### src/rtl/mmm_window_stream_if.sv
// Stream bundle for the 3-tap max/mid/min window block.
// Carries the sample stream in (in_valid/in_ready/in_data) and the result stream
// out (out_valid/out_ready/out_max/out_mid/out_min/out_seq).
// slave: the window block's view; master: the producer/consumer side.
interface mmm_window_stream_if #(
  parameter int WIDTH = 8,
  parameter int SEQ_W = 8
);
  logic             in_valid;
  logic             in_ready;
  logic [WIDTH-1:0] in_data;
  logic             out_valid;
  logic             out_ready;
  logic [WIDTH-1:0] out_max;
  logic [WIDTH-1:0] out_mid;
  logic [WIDTH-1:0] out_min;
  logic [SEQ_W-1:0] out_seq;

  modport slave (
    input  in_valid, in_data, out_ready,
    output in_ready, out_valid, out_max, out_mid, out_min, out_seq
  );

  modport master (
    output in_valid, in_data, out_ready,
    input  in_ready, out_valid, out_max, out_mid, out_min, out_seq
  );
endinterface

### src/rtl/mmm_window_stream.sv
// Purpose: sliding 3-sample window over a sample stream, emitting registered max/mid/min per sample.
// Latency: result visible the cycle after the sample that completes (or keeps) a full window is accepted.
// Backpressure: once the window is full, a held result with out_ready=0 deasserts in_ready.
// Ports: clk_i; rst_i (sync, active-high, clears everything incl. out_seq);
//        flush_i (sync window clear, keeps out_seq and last result values); bus (slave modport).
module mmm_window_stream #(
  parameter int WIDTH = 8,
  parameter int SEQ_W = 8
) (
  input  logic                 clk_i,
  input  logic                 rst_i,
  input  logic                 flush_i,
  mmm_window_stream_if.slave   bus
);

  typedef enum logic {FILL, RUN} state_e;

  state_e           state_q, state_d;
  logic [1:0]       count_q, count_d;
  // Only the two newest samples are stored: the window used for a result is
  // {incoming sample, w0, w1}, so the oldest tap is shifted out on the same edge.
  logic [WIDTH-1:0] w0_q, w0_d;
  logic [WIDTH-1:0] w1_q, w1_d;
  logic             valid_q, valid_d;
  logic [WIDTH-1:0] max_q, max_d;
  logic [WIDTH-1:0] mid_q, mid_d;
  logic [WIDTH-1:0] min_q, min_d;
  logic [SEQ_W-1:0] seq_q, seq_d;

  logic             in_ready;
  logic             accept;
  logic             load;
  logic             consume;

  logic [WIDTH-1:0] s_hi1, s_lo1, s_lo2, s_max, s_mid, s_min;

  // count<2 covers fill samples that cannot produce a result and so never need a free output slot.
  assign in_ready = (count_q < 2'd2) | ~valid_q | bus.out_ready;
  assign accept   = bus.in_valid & in_ready;
  // An accepted sample at count 2 completes the window; at count 3 it keeps it full.
  assign load     = accept & count_q[1];
  assign consume  = valid_q & bus.out_ready;

  // Three-input sort: order (in, w0), then place w1 against the larger, then
  // order the two remaining small values. Ties fall through consistently.
  always_comb begin
    s_hi1 = (bus.in_data > w0_q) ? bus.in_data : w0_q;
    s_lo1 = (bus.in_data > w0_q) ? w0_q : bus.in_data;
    s_max = (s_hi1 > w1_q) ? s_hi1 : w1_q;
    s_lo2 = (s_hi1 > w1_q) ? w1_q : s_hi1;
    s_mid = (s_lo1 > s_lo2) ? s_lo1 : s_lo2;
    s_min = (s_lo1 > s_lo2) ? s_lo2 : s_lo1;
  end

  always_comb begin
    state_d = state_q;
    count_d = count_q;
    w0_d    = w0_q;
    w1_d    = w1_q;
    valid_d = valid_q;
    max_d   = max_q;
    mid_d   = mid_q;
    min_d   = min_q;
    seq_d   = seq_q;

    if (flush_i) begin
      // Flush beats any same-cycle handshake: the sample is dropped and a
      // pending result is discarded without advancing out_seq.
      state_d = FILL;
      count_d = 2'd0;
      w0_d    = '0;
      w1_d    = '0;
      valid_d = 1'b0;
    end else begin
      if (consume) begin
        valid_d = 1'b0;
        seq_d   = seq_q + 1'b1;
      end
      if (accept) begin
        w0_d = bus.in_data;
        w1_d = w0_q;
        if (count_q != 2'd3) begin
          count_d = count_q + 2'd1;
        end
      end
      if (load) begin
        valid_d = 1'b1;
        max_d   = s_max;
        mid_d   = s_mid;
        min_d   = s_min;
      end
      case (state_q)
        FILL:    if (load) state_d = RUN;
        RUN:     state_d = RUN;
        default: state_d = FILL;
      endcase
    end
  end

  always_ff @(posedge clk_i) begin
    if (rst_i) begin
      state_q <= FILL;
      count_q <= 2'd0;
      w0_q    <= '0;
      w1_q    <= '0;
      valid_q <= 1'b0;
      max_q   <= '0;
      mid_q   <= '0;
      min_q   <= '0;
      seq_q   <= '0;
    end else begin
      state_q <= state_d;
      count_q <= count_d;
      w0_q    <= w0_d;
      w1_q    <= w1_d;
      valid_q <= valid_d;
      max_q   <= max_d;
      mid_q   <= mid_d;
      min_q   <= min_d;
      seq_q   <= seq_d;
    end
  end

  assign bus.in_ready  = in_ready;
  assign bus.out_valid = valid_q;
  assign bus.out_max   = max_q;
  assign bus.out_mid   = mid_q;
  assign bus.out_min   = min_q;
  assign bus.out_seq   = seq_q;

endmodule

### src/flat_wrapper.sv
// flat-port wrapper written by rule: the top's interface ports become plain ports
module mmm_window_stream_flat 
#(
  parameter int WIDTH = 8,
  parameter int SEQ_W = 8
)
  (clk_i, rst_i, flush_i, bus_in_valid, bus_in_data, bus_out_ready, bus_in_ready, bus_out_valid, bus_out_max, bus_out_mid, bus_out_min, bus_out_seq);
  mmm_window_stream_if #(.WIDTH(WIDTH), .SEQ_W(SEQ_W)) bus_i ();
  input  logic clk_i;
  input  logic rst_i;
  input  logic flush_i;
  input wire logic [$bits(bus_i.in_valid)-1:0] bus_in_valid;
  input wire logic [$bits(bus_i.in_data)-1:0] bus_in_data;
  input wire logic [$bits(bus_i.out_ready)-1:0] bus_out_ready;
  output wire logic [$bits(bus_i.in_ready)-1:0] bus_in_ready;
  output wire logic [$bits(bus_i.out_valid)-1:0] bus_out_valid;
  output wire logic [$bits(bus_i.out_max)-1:0] bus_out_max;
  output wire logic [$bits(bus_i.out_mid)-1:0] bus_out_mid;
  output wire logic [$bits(bus_i.out_min)-1:0] bus_out_min;
  output wire logic [$bits(bus_i.out_seq)-1:0] bus_out_seq;
  assign bus_i.in_valid = bus_in_valid;
  assign bus_i.in_data = bus_in_data;
  assign bus_i.out_ready = bus_out_ready;
  assign bus_in_ready = bus_i.in_ready;
  assign bus_out_valid = bus_i.out_valid;
  assign bus_out_max = bus_i.out_max;
  assign bus_out_mid = bus_i.out_mid;
  assign bus_out_min = bus_i.out_min;
  assign bus_out_seq = bus_i.out_seq;
  mmm_window_stream #(.WIDTH(WIDTH), .SEQ_W(SEQ_W)) u_core (.clk_i(clk_i), .rst_i(rst_i), .flush_i(flush_i), .bus(bus_i));
endmodule
### config.mk
export PLATFORM = asap7
export DESIGN_NAME = mmm_window_stream_flat
export DESIGN_NICKNAME = d
export VERILOG_FILES = /design/src/rtl/mmm_window_stream_if.sv /design/src/rtl/mmm_window_stream.sv /design/src/flat_wrapper.sv
export SDC_FILE = /design/constraint.sdc
export NUM_CORES = 1
export LEC_CHECK = 0
export ABC_AREA = 1
export BUFFER_PORTS_ARGS = -buffer_cell BUFx2_ASAP7_75t_R
export CORE_MARGIN = 1
export CORE_UTILIZATION = 25
export CORNER = TC
export CTS_CLUSTER_DIAMETER = 20
export DETAILED_ROUTE_END_ITERATION = 8
export GPL_TIMING_DRIVEN = 0
export PLACE_DENSITY_LB_ADDON = 0.15
export SYNTH_ARGS = -nofsm -noshare
export SYNTH_HDL_FRONTEND = slang
export SYNTH_SLANG_ARGS = --single-unit
### constraint.sdc
# times in ps, capacitances in fF
create_clock -name clk_i -period 712 [get_ports clk_i]
set_input_delay 35.6 -clock clk_i [delete_from_list [all_inputs] [get_ports clk_i]]
set_output_delay 35.6 -clock clk_i [all_outputs]
set_load 0.5 [all_outputs]
==> flow_summary.json, run 1 <==
{
  "status": "finished clean",
  "critPathMaxFanout": 10,
  "grt_setup_unrepaired": "false",
  "postRouteWirelength_mm": 1.40,
  "drt_iter0_drc": 37,
  "grt_pass1_vias": 4537,
  "ir_drop_mv": 1.45,
  "finalSetupTns_ps": 0,
  "syn_nets": 612,
  "rows": 61,
  "clock_latency_ps": 62,
  "detail_route.wl_per_cell_um": 1.80,
  "numClockSinks": 51,
  "synthSimpleGateAreaFrac": 0.297,
  "hold_path.class": "input pin to flip-flop",
  "ctsHtreeMaxLevel": 2,
  "grt_max_degree": 18,
  "syn_area_per_cell_um2": 0.115,
  "synth_top_area_frac": 0.215,
  "relSlewSlack": 0.686,
  "cap_violations": 0,
  "setup_viol": 0,
  "syn-cell-area_um2": 69.1,
  "arrival_ps": 704,
  "yosysWarnings": 1,
  "synth.area.top_cells": "DFFHQNx1, AOI21x1, OAI21x1",
  "cts_tree": "built",
  "initial_core_util": 0.253,
  "io_pins": 47,
  "postCtsSetupRepairBufs": 0,
  "drt_drc_violations_left": 0,
  "netlist_instances": 599,
  "die_h_um": 18.6,
  "first_pass_iters": 3,
  "synthXorXnorAreaFrac": 0.0262,
  "post-route-period-util": 0.922,
  "synthAdderAreaFrac": 0,
  "p_per_area_nw_per_um2": 3370,
  "synth.ff_latch_count": 51,
  "hpwlAfterDp_mm": 1.22,
  "synth_top_flop_cell": "DFFHQNx1",
  "grt_pass1_wl_mm": 2.30,
  "worstSetupPathType": "flip-flop to flip-flop",
  "ys_seq_area_frac": 0.215,
  "slew_viol_final": 0,
  "required_ps": 759,
  "overflow": 0,
  "cp-start-kind": "flip-flop",
  "globalplace.congestion": 0.542,
  "root_buffer": "BUFx4",
  "synth_area_leader_cell": "DFFHQNx1",
  "final_nets": 669,
  "layoutNonFillerInstCount": 779,
  "via_per_inst": 6.05,
  "chipWidth_um": 18.6,
  "io_buffers": 41,
  "num_vias": 4713,
  "yosysUniqueCellTypes": 29,
  "final-hold-violation-count": 0,
  "die_area_um2": 347,
  "p_leak_uw": 0.0651,
  "clock-skew-final_ps": 4.87,
  "area_delta_synth_final_pct": 11.6,
  "worst_hold_slack_ps": 6.65,
  "ys_async_sr_fraction": 0,
  "cp-end-kind": "flip-flop",
  "clk_pin_slew_worst_paths_ps": 32,
  "dp_cells": 762,
  "core_area_um2": 273,
  "synth_common_cells": "INVx1, AOI21x1, NAND2x1",
  "numCtsBuffers": 5,
  "final_layout_size_suffix_gt1_frac": 0.298,
  "total_power_uw": 259,
  "synth_comb_area_leader": "compound AO/OA/AOI/OAI gates",
  "ant_nets": 0,
  "yosysMostFrequentCell": "INVx1",
  "synth-compound-area-share": 0.343,
  "antenna_cells": 0,
  "fin_crit_ps": 656,
  "worst_pin_slew_ps": 101,
  "fmax_mhz": 1520,
  "cts_buffer_depth": 2,
  "grtUsageTotal": 0.0513
}
==> state kept, by name, indices dropped and copies added, names as in the netlist <==
name,flops
u_core.bus.out_max,8
u_core.bus.out_mid,8
u_core.bus.out_min,8
u_core.bus.out_seq,8
u_core.w0_q,8
u_core.w1_q,8
u_core.count_q,2
u_core.bus.out_valid,1
==> worst paths after layout <==
path                              start                     to  slack (ps)  depth (start not counted)
setup / recovery         u_core.w0_q[5]  u_core.bus.out_mid[5]          56                         23
hold / removal           bus_in_data[5]         u_core.w0_q[5]           7                          2
hold reg to reg   u_core.bus.out_mid[7]  u_core.bus.out_mid[7]          53                          1
setup reg to reg         u_core.w0_q[5]  u_core.bus.out_mid[5]          56                         23
==> cell usage in the layout (no fill, tap or decap), drive strengths merged <==
master | synthesis | routed
AND2 | 11 | 11
AND3 | 9 | 9
AO21 | 49 | 49
AO31 | 1 | 1
AOI21 | 77 | 77
AOI22 | 1 | 1
BUF | 37 | 92
DFFHQN | 51 | 51
INV | 102 | 105
NAND2 | 61 | 61
NAND3 | 14 | 14
NOR2 | 61 | 61
NOR3 | 20 | 20
OA21 | 40 | 40
OA211 | 2 | 2
OAI21 | 49 | 49
OR2 | 1 | 1
OR3 | 2 | 2
XNOR2 | 5 | 5
XOR2 | 6 | 6
==> cell families after synthesis <==
group / Yosys count
AOI/OAI and AO/OA: 219
and+or+nand+nor: 179
buffers and inverters: 139
DFF: 51
xor gates and xnor gates: 11
==> per-stage QoR <==
| step | instance area, um2 | util | setup slack [ps] |
|---|---|---|---|
| 2_1_floorplan | 69.1 | - | 111 |
| 3_3_place_gp | 75.6 | 0.277 | 59.1 |
| 3_5_place_dp | 75.6 | 0.277 | 56.5 |
| 4_1_cts | 77.0 | 0.282 | 52.2 |
| 5_1_grt | 77.1 | 0.282 | 18.8 |
| 6_report | 77.1 | 0.282 | 55.6 |
==> layout make-up <==
| class | instances | area, um2 |
|---|---|---|
| Buffer | 37 | 3.67 |
| Multi-Input combinational cell | 409 | 46.0 |
| Tap cell | 122 | 3.56 |
| Timing Repair Buffer | 50 | 3.65 |
| Inverter | 102 | 4.53 |
| Fill cell | 1315 | 196 |
| Clock inverter | 3 | 0.292 |
| Clock buffer | 5 | 0.510 |
| Sequential cell | 51 | 14.9 |
==> layer usage <==
metal	wire [um]	global-route usage	up-vias
M7	0	0	-
M1	-	-	2029
M4	57	0.0120	20
M3	646	0.0967	101
M6	0	0	0
M2	667	0.130	2563
M5	29	0.0121	0
==> worst max-delay path: stages (launching register included) <==
cell	delay [ps]
DFFHQNx1	79
AOI22x1	38
INVx2	25
NOR3x2	22
NAND2x2	28
OAI21x1	24
BUFx6f	31
NAND2x1	22
AOI21x1	20
NOR2x1	20
INVx1	14
AOI21x1	15
OAI21x1	35
BUFx6f	39
NAND3x1	28
AOI21x1	18
OAI21x1	24
NOR2x2	27
INVx2	18
OAI21x1	26
BUFx6f	33
AOI21x1	16
OAI21x1	12
AOI21x1	13
==> report_power, final <==
part | internal (uW) | switching (uW) | leakage, uW
Clock | 15.4 | 31.6 | 0.000955
Combinational | 41.8 | 83.5 | 0.0530
Sequential | 85.7 | 1.38 | 0.0112
Total | 143 | 116 | 0.0651
==> repair_timing <==
item,4_1_cts,5_1_grt
hold buffers,8,1
endpoints found under the hold margin,8,1
resized for setup,0,0
Power figures use the tool's default switching activity.
==> inputs of run 2 (changes only) <==
Settings changed: ABC_AREA 1 to unset, CTS_CLUSTER_SIZE set to 24.
==> run 2 against run 1 <==
Effect of this change:
- worst setup slack got worse by 22 ps
- core utilization is 0.10 points lower
- register-to-register slack worse by 22 ps
- critical path depth is 6 lower
- sequential cell count unchanged
- critical endpoint is now u_core.bus.out_min[5]
- highest routed layer unchanged
==> flow_summary.json, run 2 <==
{
  "io_pins": 47,
  "seq_area_um2": 14.9,
  "cp-end-kind": "flip-flop",
  "ctsHtreeMaxLevel": 2,
  "syn_nets": 551,
  "setup_viol": 0,
  "ys_seq_area_frac": 0.231,
  "yosysWarnings": 1,
  "final_cell_mix": "INVx1, BUFx2, DFFHQNx1",
  "ir_drop_mv": 0.932,
  "finalSetupTns_ps": 0,
  "cts_buffer_depth": 2,
  "yosysMostFrequentCell": "INVx1",
  "chipWidth_um": 18.0,
  "ys_async_sr_fraction": 0,
  "grt_max_degree": 18,
  "yosysUniqueCellTypes": 45,
  "slew_viol_final": 0,
  "clock-skew-final_ps": 4.13,
  "cp-start-kind": "flip-flop",
  "critPathMaxFanout": 10,
  "area_delta_synth_final_pct": 11.4,
  "postCtsSetupRepairBufs": 0,
  "syn_area_per_cell_um2": 0.120,
  "finish.utilization": 0.281,
  "postRouteWirelength_mm": 1.57,
  "num_vias": 4988,
  "synth_area_leader_cell": "DFFHQNx1",
  "p_leak_uw": 0.0647,
  "grt_pass1_wl_mm": 2.40,
  "ant_nets": 0,
  "wl_m2_um": 724,
  "arrival_ps": 730,
  "numClockSinks": 51,
  "clock_latency_ps": 62,
  "m3_length_um": 743,
  "drt_iter0_drc": 129,
  "detail_route.wl_per_cell_um": 2.22,
  "relSlewSlack": 0.578,
  "worstSetupPathType": "flip-flop to flip-flop",
  "status": "finished clean",
  "cap_violations": 0,
  "die_area_um2": 325,
  "fillers": 1211,
  "post-route-period-util": 0.953,
  "synth.area.top_cells": "DFFHQNx1, OA211x2, AO21x1",
  "root_buffer": "BUFx4",
  "synth.ff_latch_count": 51,
  "synth_common_cells": "INVx1, DFFHQNx1, AO21x1",
  "cts_resized": 0,
  "final_layout_size_suffix_gt1_frac": 0.403,
  "worst_hold_slack_ps": 5.38,
  "io_buffers": 41,
  "overflow": 0,
  "core_area_um2": 255,
  "globalplace.congestion": 0.556,
  "final_common_cell": "INVx1",
  "die_h_um": 18.0,
  "grt_setup_unrepaired": "false",
  "rows": 59,
  "synth_top_flop_cell": "DFFHQNx1",
  "hold_path.class": "input pin to flip-flop",
  "p_per_area_nw_per_um2": 3140,
  "drt_drc_violations_left": 0,
  "postCtsHoldBufs": 1,
  "final-hold-violation-count": 0,
  "fin_crit_ps": 678,
  "fmax_mhz": 1470,
  "dr_wl_m4_um": 80,
  "final_nets": 600,
  "via_per_inst": 7.07,
  "cts_tree": "built",
  "first_pass_iters": 4,
  "multiInputGateArea_um2": 42.7,
  "antenna_cells": 0,
  "grt_pass1_vias": 4529,
  "initial_core_util": 0.253,
  "clk_pin_slew_worst_paths_ps": 32,
  "grtUsageTotal": 0.0574,
  "netlist_instances": 538,
  "worst_pin_slew_ps": 135,
  "numCtsBuffers": 5,
  "required_ps": 763,
  "synth_top_area_frac": 0.231,
  "syn-cell-area_um2": 64.3,
  "hpwlAfterDp_mm": 1.28
}
## run 2: logic make-up after synthesis
family,share of synthesized area
AND/OR/NAND/NOR,0.248
XOR/XNOR,0.0535
adder cells (fa/ha/maj),0.0102
AO/OA/AOI/OAI,0.353
buffers and inverters,0.104
flip-flops,0.231
## run 2: worst max-delay path: stages (launching register included)
cell      delay, ps
DFFHQNx1         83
XNOR2x1          32
OR5x1            56
AO21x2           41
BUFx6f           28
AO21x1           22
OR4x1            44
NAND2x1          27
AOI221x1         77
NAND2x2          46
BUFx3            37
OAI21x1          17
OR3x1            31
OA31x2           26
BUFx6f           23
BUFx12f          23
NAND3x1          14
AND4x2           36
## run 2: report_power, final
part           internal [uW]  total, uW  leakage, uW  switching, uW
Combinational           39.8       90.0       0.0525           50.2
Clock                   15.4       47.7     0.000955           32.3
Sequential              85.7       87.0       0.0112           1.25
## run 2: worst paths after layout
check                             start               endpoint  slack (ps)  cells past startpoint
hold reg to reg   u_core.bus.out_max[5]  u_core.bus.out_max[5]          58                      1
hold / removal           bus_in_data[4]         u_core.w0_q[4]           5                      2
setup reg to reg         u_core.w0_q[4]  u_core.bus.out_min[5]          34                     17
setup / recovery         u_core.w0_q[4]  u_core.bus.out_min[5]          34                     17
## run 2: routing by layer
layer,track usage,up-vias,part of all wire
M7,0,-,0
M6,0,0,0
M5,0.00859,0,0.014
M4,0.0134,31,0.051
M3,0.115,187,0.47
M2,0.141,2763,0.46
M1,-,2007,-
## run 2: cell type report
type                       count  area share
inverter                      67      0.0409
buffer                        41      0.0525
timing repair buffer          42      0.0428
multi-input combinational    379       0.597
clock inverter                 3     0.00407
tap                          118      0.0480
clock buffer                   5     0.00713
sequential                    51       0.208
## run 2: metrics by stage
| stage | cell area, um2 | power (uW) | setup WS (ps) | cells |
|---|---|---|---|---|
| 2_1_floorplan | 64.3 | 170 | 89.6 | 538 |
| 3_3_place_gp | 70.7 | 181 | 35.8 | 697 |
| 3_5_place_dp | 70.7 | 181 | 33.6 | 697 |
| 4_1_cts | 71.6 | 227 | 33.8 | 706 |
| 5_1_grt | 71.6 | 233 | 7.49 | 706 |
| 6_report | 71.6 | 225 | 33.6 | 706 |
==> inputs of run 3 (changes only) <==
Settings changed: PLACE_DENSITY set to 0.38, PLACE_DENSITY_LB_ADDON 0.15 to unset.
==> run 3 against run 2 <==
Effect of this change:
- fmax is 0.46% higher
- final cell count stayed put
- worst hold slack better by 0.66 ps
- final area is 0.51% higher
- combinational power hardly changed
- clock power is 29% higher
- global-route usage is 0.30 points higher
==> flow_summary.json, run 3 (same netlist as run 2, synthesis figures left out) <==
{
  "hold_path.class": "input pin to flip-flop",
  "drt_drc_violations_left": 0,
  "grt_pass1_wl_mm": 2.53,
  "drt_iter0_drc": 123,
  "cp-start-kind": "flip-flop",
  "fmax_mhz": 1480,
  "grtUsageTotal": 0.0604,
  "worst_pin_slew_ps": 134,
  "root_buffer": "BUFx4",
  "die_h_um": 18.0,
  "io_pins": 47,
  "reg2reg_from": "u_core.w0_q[0]",
  "final_nets": 600,
  "p_per_area_nw_per_um2": 3320,
  "final-hold-violation-count": 0,
  "chipWidth_um": 18.0,
  "p_switching_uw": 83.2,
  "ctsHtreeMaxLevel": 2,
  "initial_core_util": 0.253,
  "status": "finished clean",
  "first_pass_iters": 4,
  "critPathMaxFanout": 10,
  "io_buffers": 41,
  "clk_pin_slew_worst_paths_ps": 31,
  "rows": 59,
  "startpoint": "u_core.w0_q[0]",
  "slew_viol_final": 0,
  "cts_buffer_depth": 2,
  "final_cell_mix": "INVx1, BUFx2, DFFHQNx1",
  "finalSetupTns_ps": 0,
  "path_cells": "XOR2x2, AND4x1, NAND2x1, OA211x2, AOI221x1, AND4x1, AOI221x1, NAND2x2, BUFx3, OAI21x1, OR3x1, OA31x2, BUFx6f, BUFx12f, NAND3x1, AND4x2",
  "numCtsBuffers": 5,
  "cts_resized": 0,
  "grt_max_degree": 17,
  "grt_pass1_vias": 4665,
  "core_area_um2": 255,
  "min_from": "bus_in_data[4]",
  "grt.busiest_layer": "M2",
  "numClockSinks": 51,
  "setup_viol": 0,
  "antenna_cells": 0,
  "combinationalPowerShare": 0.378,
  "switching_share": 0.348,
  "hpwlAfterDp_mm": 1.32,
  "postCtsSetupRepairBufs": 0,
  "final_common_cell": "INVx1",
  "post-route-period-util": 0.948,
  "final_layout_size_suffix_gt1_frac": 0.403,
  "wl_m2_um": 731,
  "detail_route.wl_per_cell_um": 2.29,
  "dr_wl_m4_um": 83,
  "intPower_uw": 156,
  "cp_slowest_stage_delay_ps": 79,
  "cp-end-kind": "flip-flop",
  "overflow": 0,
  "fin_crit_ps": 675,
  "grt_use_m4": 0.0130,
  "grtUsagem2": 0.149,
  "cts_tree": "built",
  "p_seq_frac": 0.364,
  "worstSetupPathType": "flip-flop to flip-flop",
  "postRouteWirelength_mm": 1.62,
  "m3_length_um": 781,
  "via_per_inst": 7.14,
  "clock-skew-final_ps": 3.47,
  "num_vias": 5039,
  "grt_setup_unrepaired": "false",
  "m3_usage": 0.122,
  "cap_violations": 0,
  "arrival_ps": 728,
  "area_delta_synth_final_pct": 11.9,
  "required_ps": 764,
  "total_power_uw": 239,
  "ir_drop_mv": 0.820,
  "p_leak_uw": 0.0653,
  "ant_nets": 0,
  "worst_path_max_delay_cell": "DFFHQNx1",
  "relSlewSlack": 0.582,
  "die_area_um2": 325,
  "globalplace.congestion": 0.560,
  "clockPowerShare": 0.258,
  "clock_latency_ps": 61
}
## run 3: layout make-up
| type | instances | area, um2 |
|---|---|---|
| tap | 118 | 3.44 |
| buffer | 41 | 3.76 |
| multi-input combinational | 379 | 42.7 |
| clock inverter | 1 | 0.102 |
| clock buffer | 7 | 1.06 |
| timing repair buffer | 42 | 3.06 |
| fill | 1185 | 183 |
| sequential | 51 | 14.9 |
| inverter | 67 | 2.93 |
## run 3: repair_timing
action                                 CTS  global route
setup endpoints to repair                0             0
endpoints found under the hold margin    1             0
hold buffers                             1             0
## run 3: power groups by stage
stage          Sequential (uW)  Clock [uW]  Combinational [uW]
5_1_grt                   87.0        66.2                95.3
6_report                  87.0        61.7                90.2
3_5_place_dp              90.8           0                90.8
4_1_cts                   87.0        63.7                91.0
2_1_floorplan             90.6           0                79.0
3_3_place_gp              90.8           0                90.5
## run 3: worst paths after layout
| kind | end | slack [ps] | cells after the start |
|---|---|---|---|
| max | u_core.bus.out_min[5] | 37 | 16 |
| min | u_core.w0_q[4] | 6 | 2 |
| max reg2reg | u_core.bus.out_min[5] | 37 | 16 |
| min reg2reg | u_core.bus.out_max[4] | 58 | 1 |
## run 3: stage by stage
stage | worst slack (ps) | instance area [um2] | hold WS (ps) | cells | util
floorplan | 89.6 | 64.3 | 47.1 | 538 | -
global placement | 30.7 | 70.7 | 58.5 | 697 | 0.278
detailed placement | 29.7 | 70.7 | 58.9 | 697 | 0.278
CTS | 30.1 | 72.0 | 3.46 | 706 | 0.283
global route | 2.44 | 72.0 | 2.24 | 706 | 0.283
finish | 36.7 | 72.0 | 6.04 | 706 | 0.283
## run 3: per-layer routing
layer  up-vias  part of all wire
M2        2807              0.45
M1        2007                 -
M4          31             0.051
M5           0             0.014
M7           -                 0
M3         194              0.48
M6           0                 0
## run 3: critical path, delay by kind of cell, from the launching register on
| family | cells | cell delay (ps) |
|---|---|---|
| compound gates | 5 | 197 |
| xor+xnor | 1 | 45 |
| buf+inv | 3 | 82 |
| flops | 1 | 79 |
| simple gates | 7 | 256 |
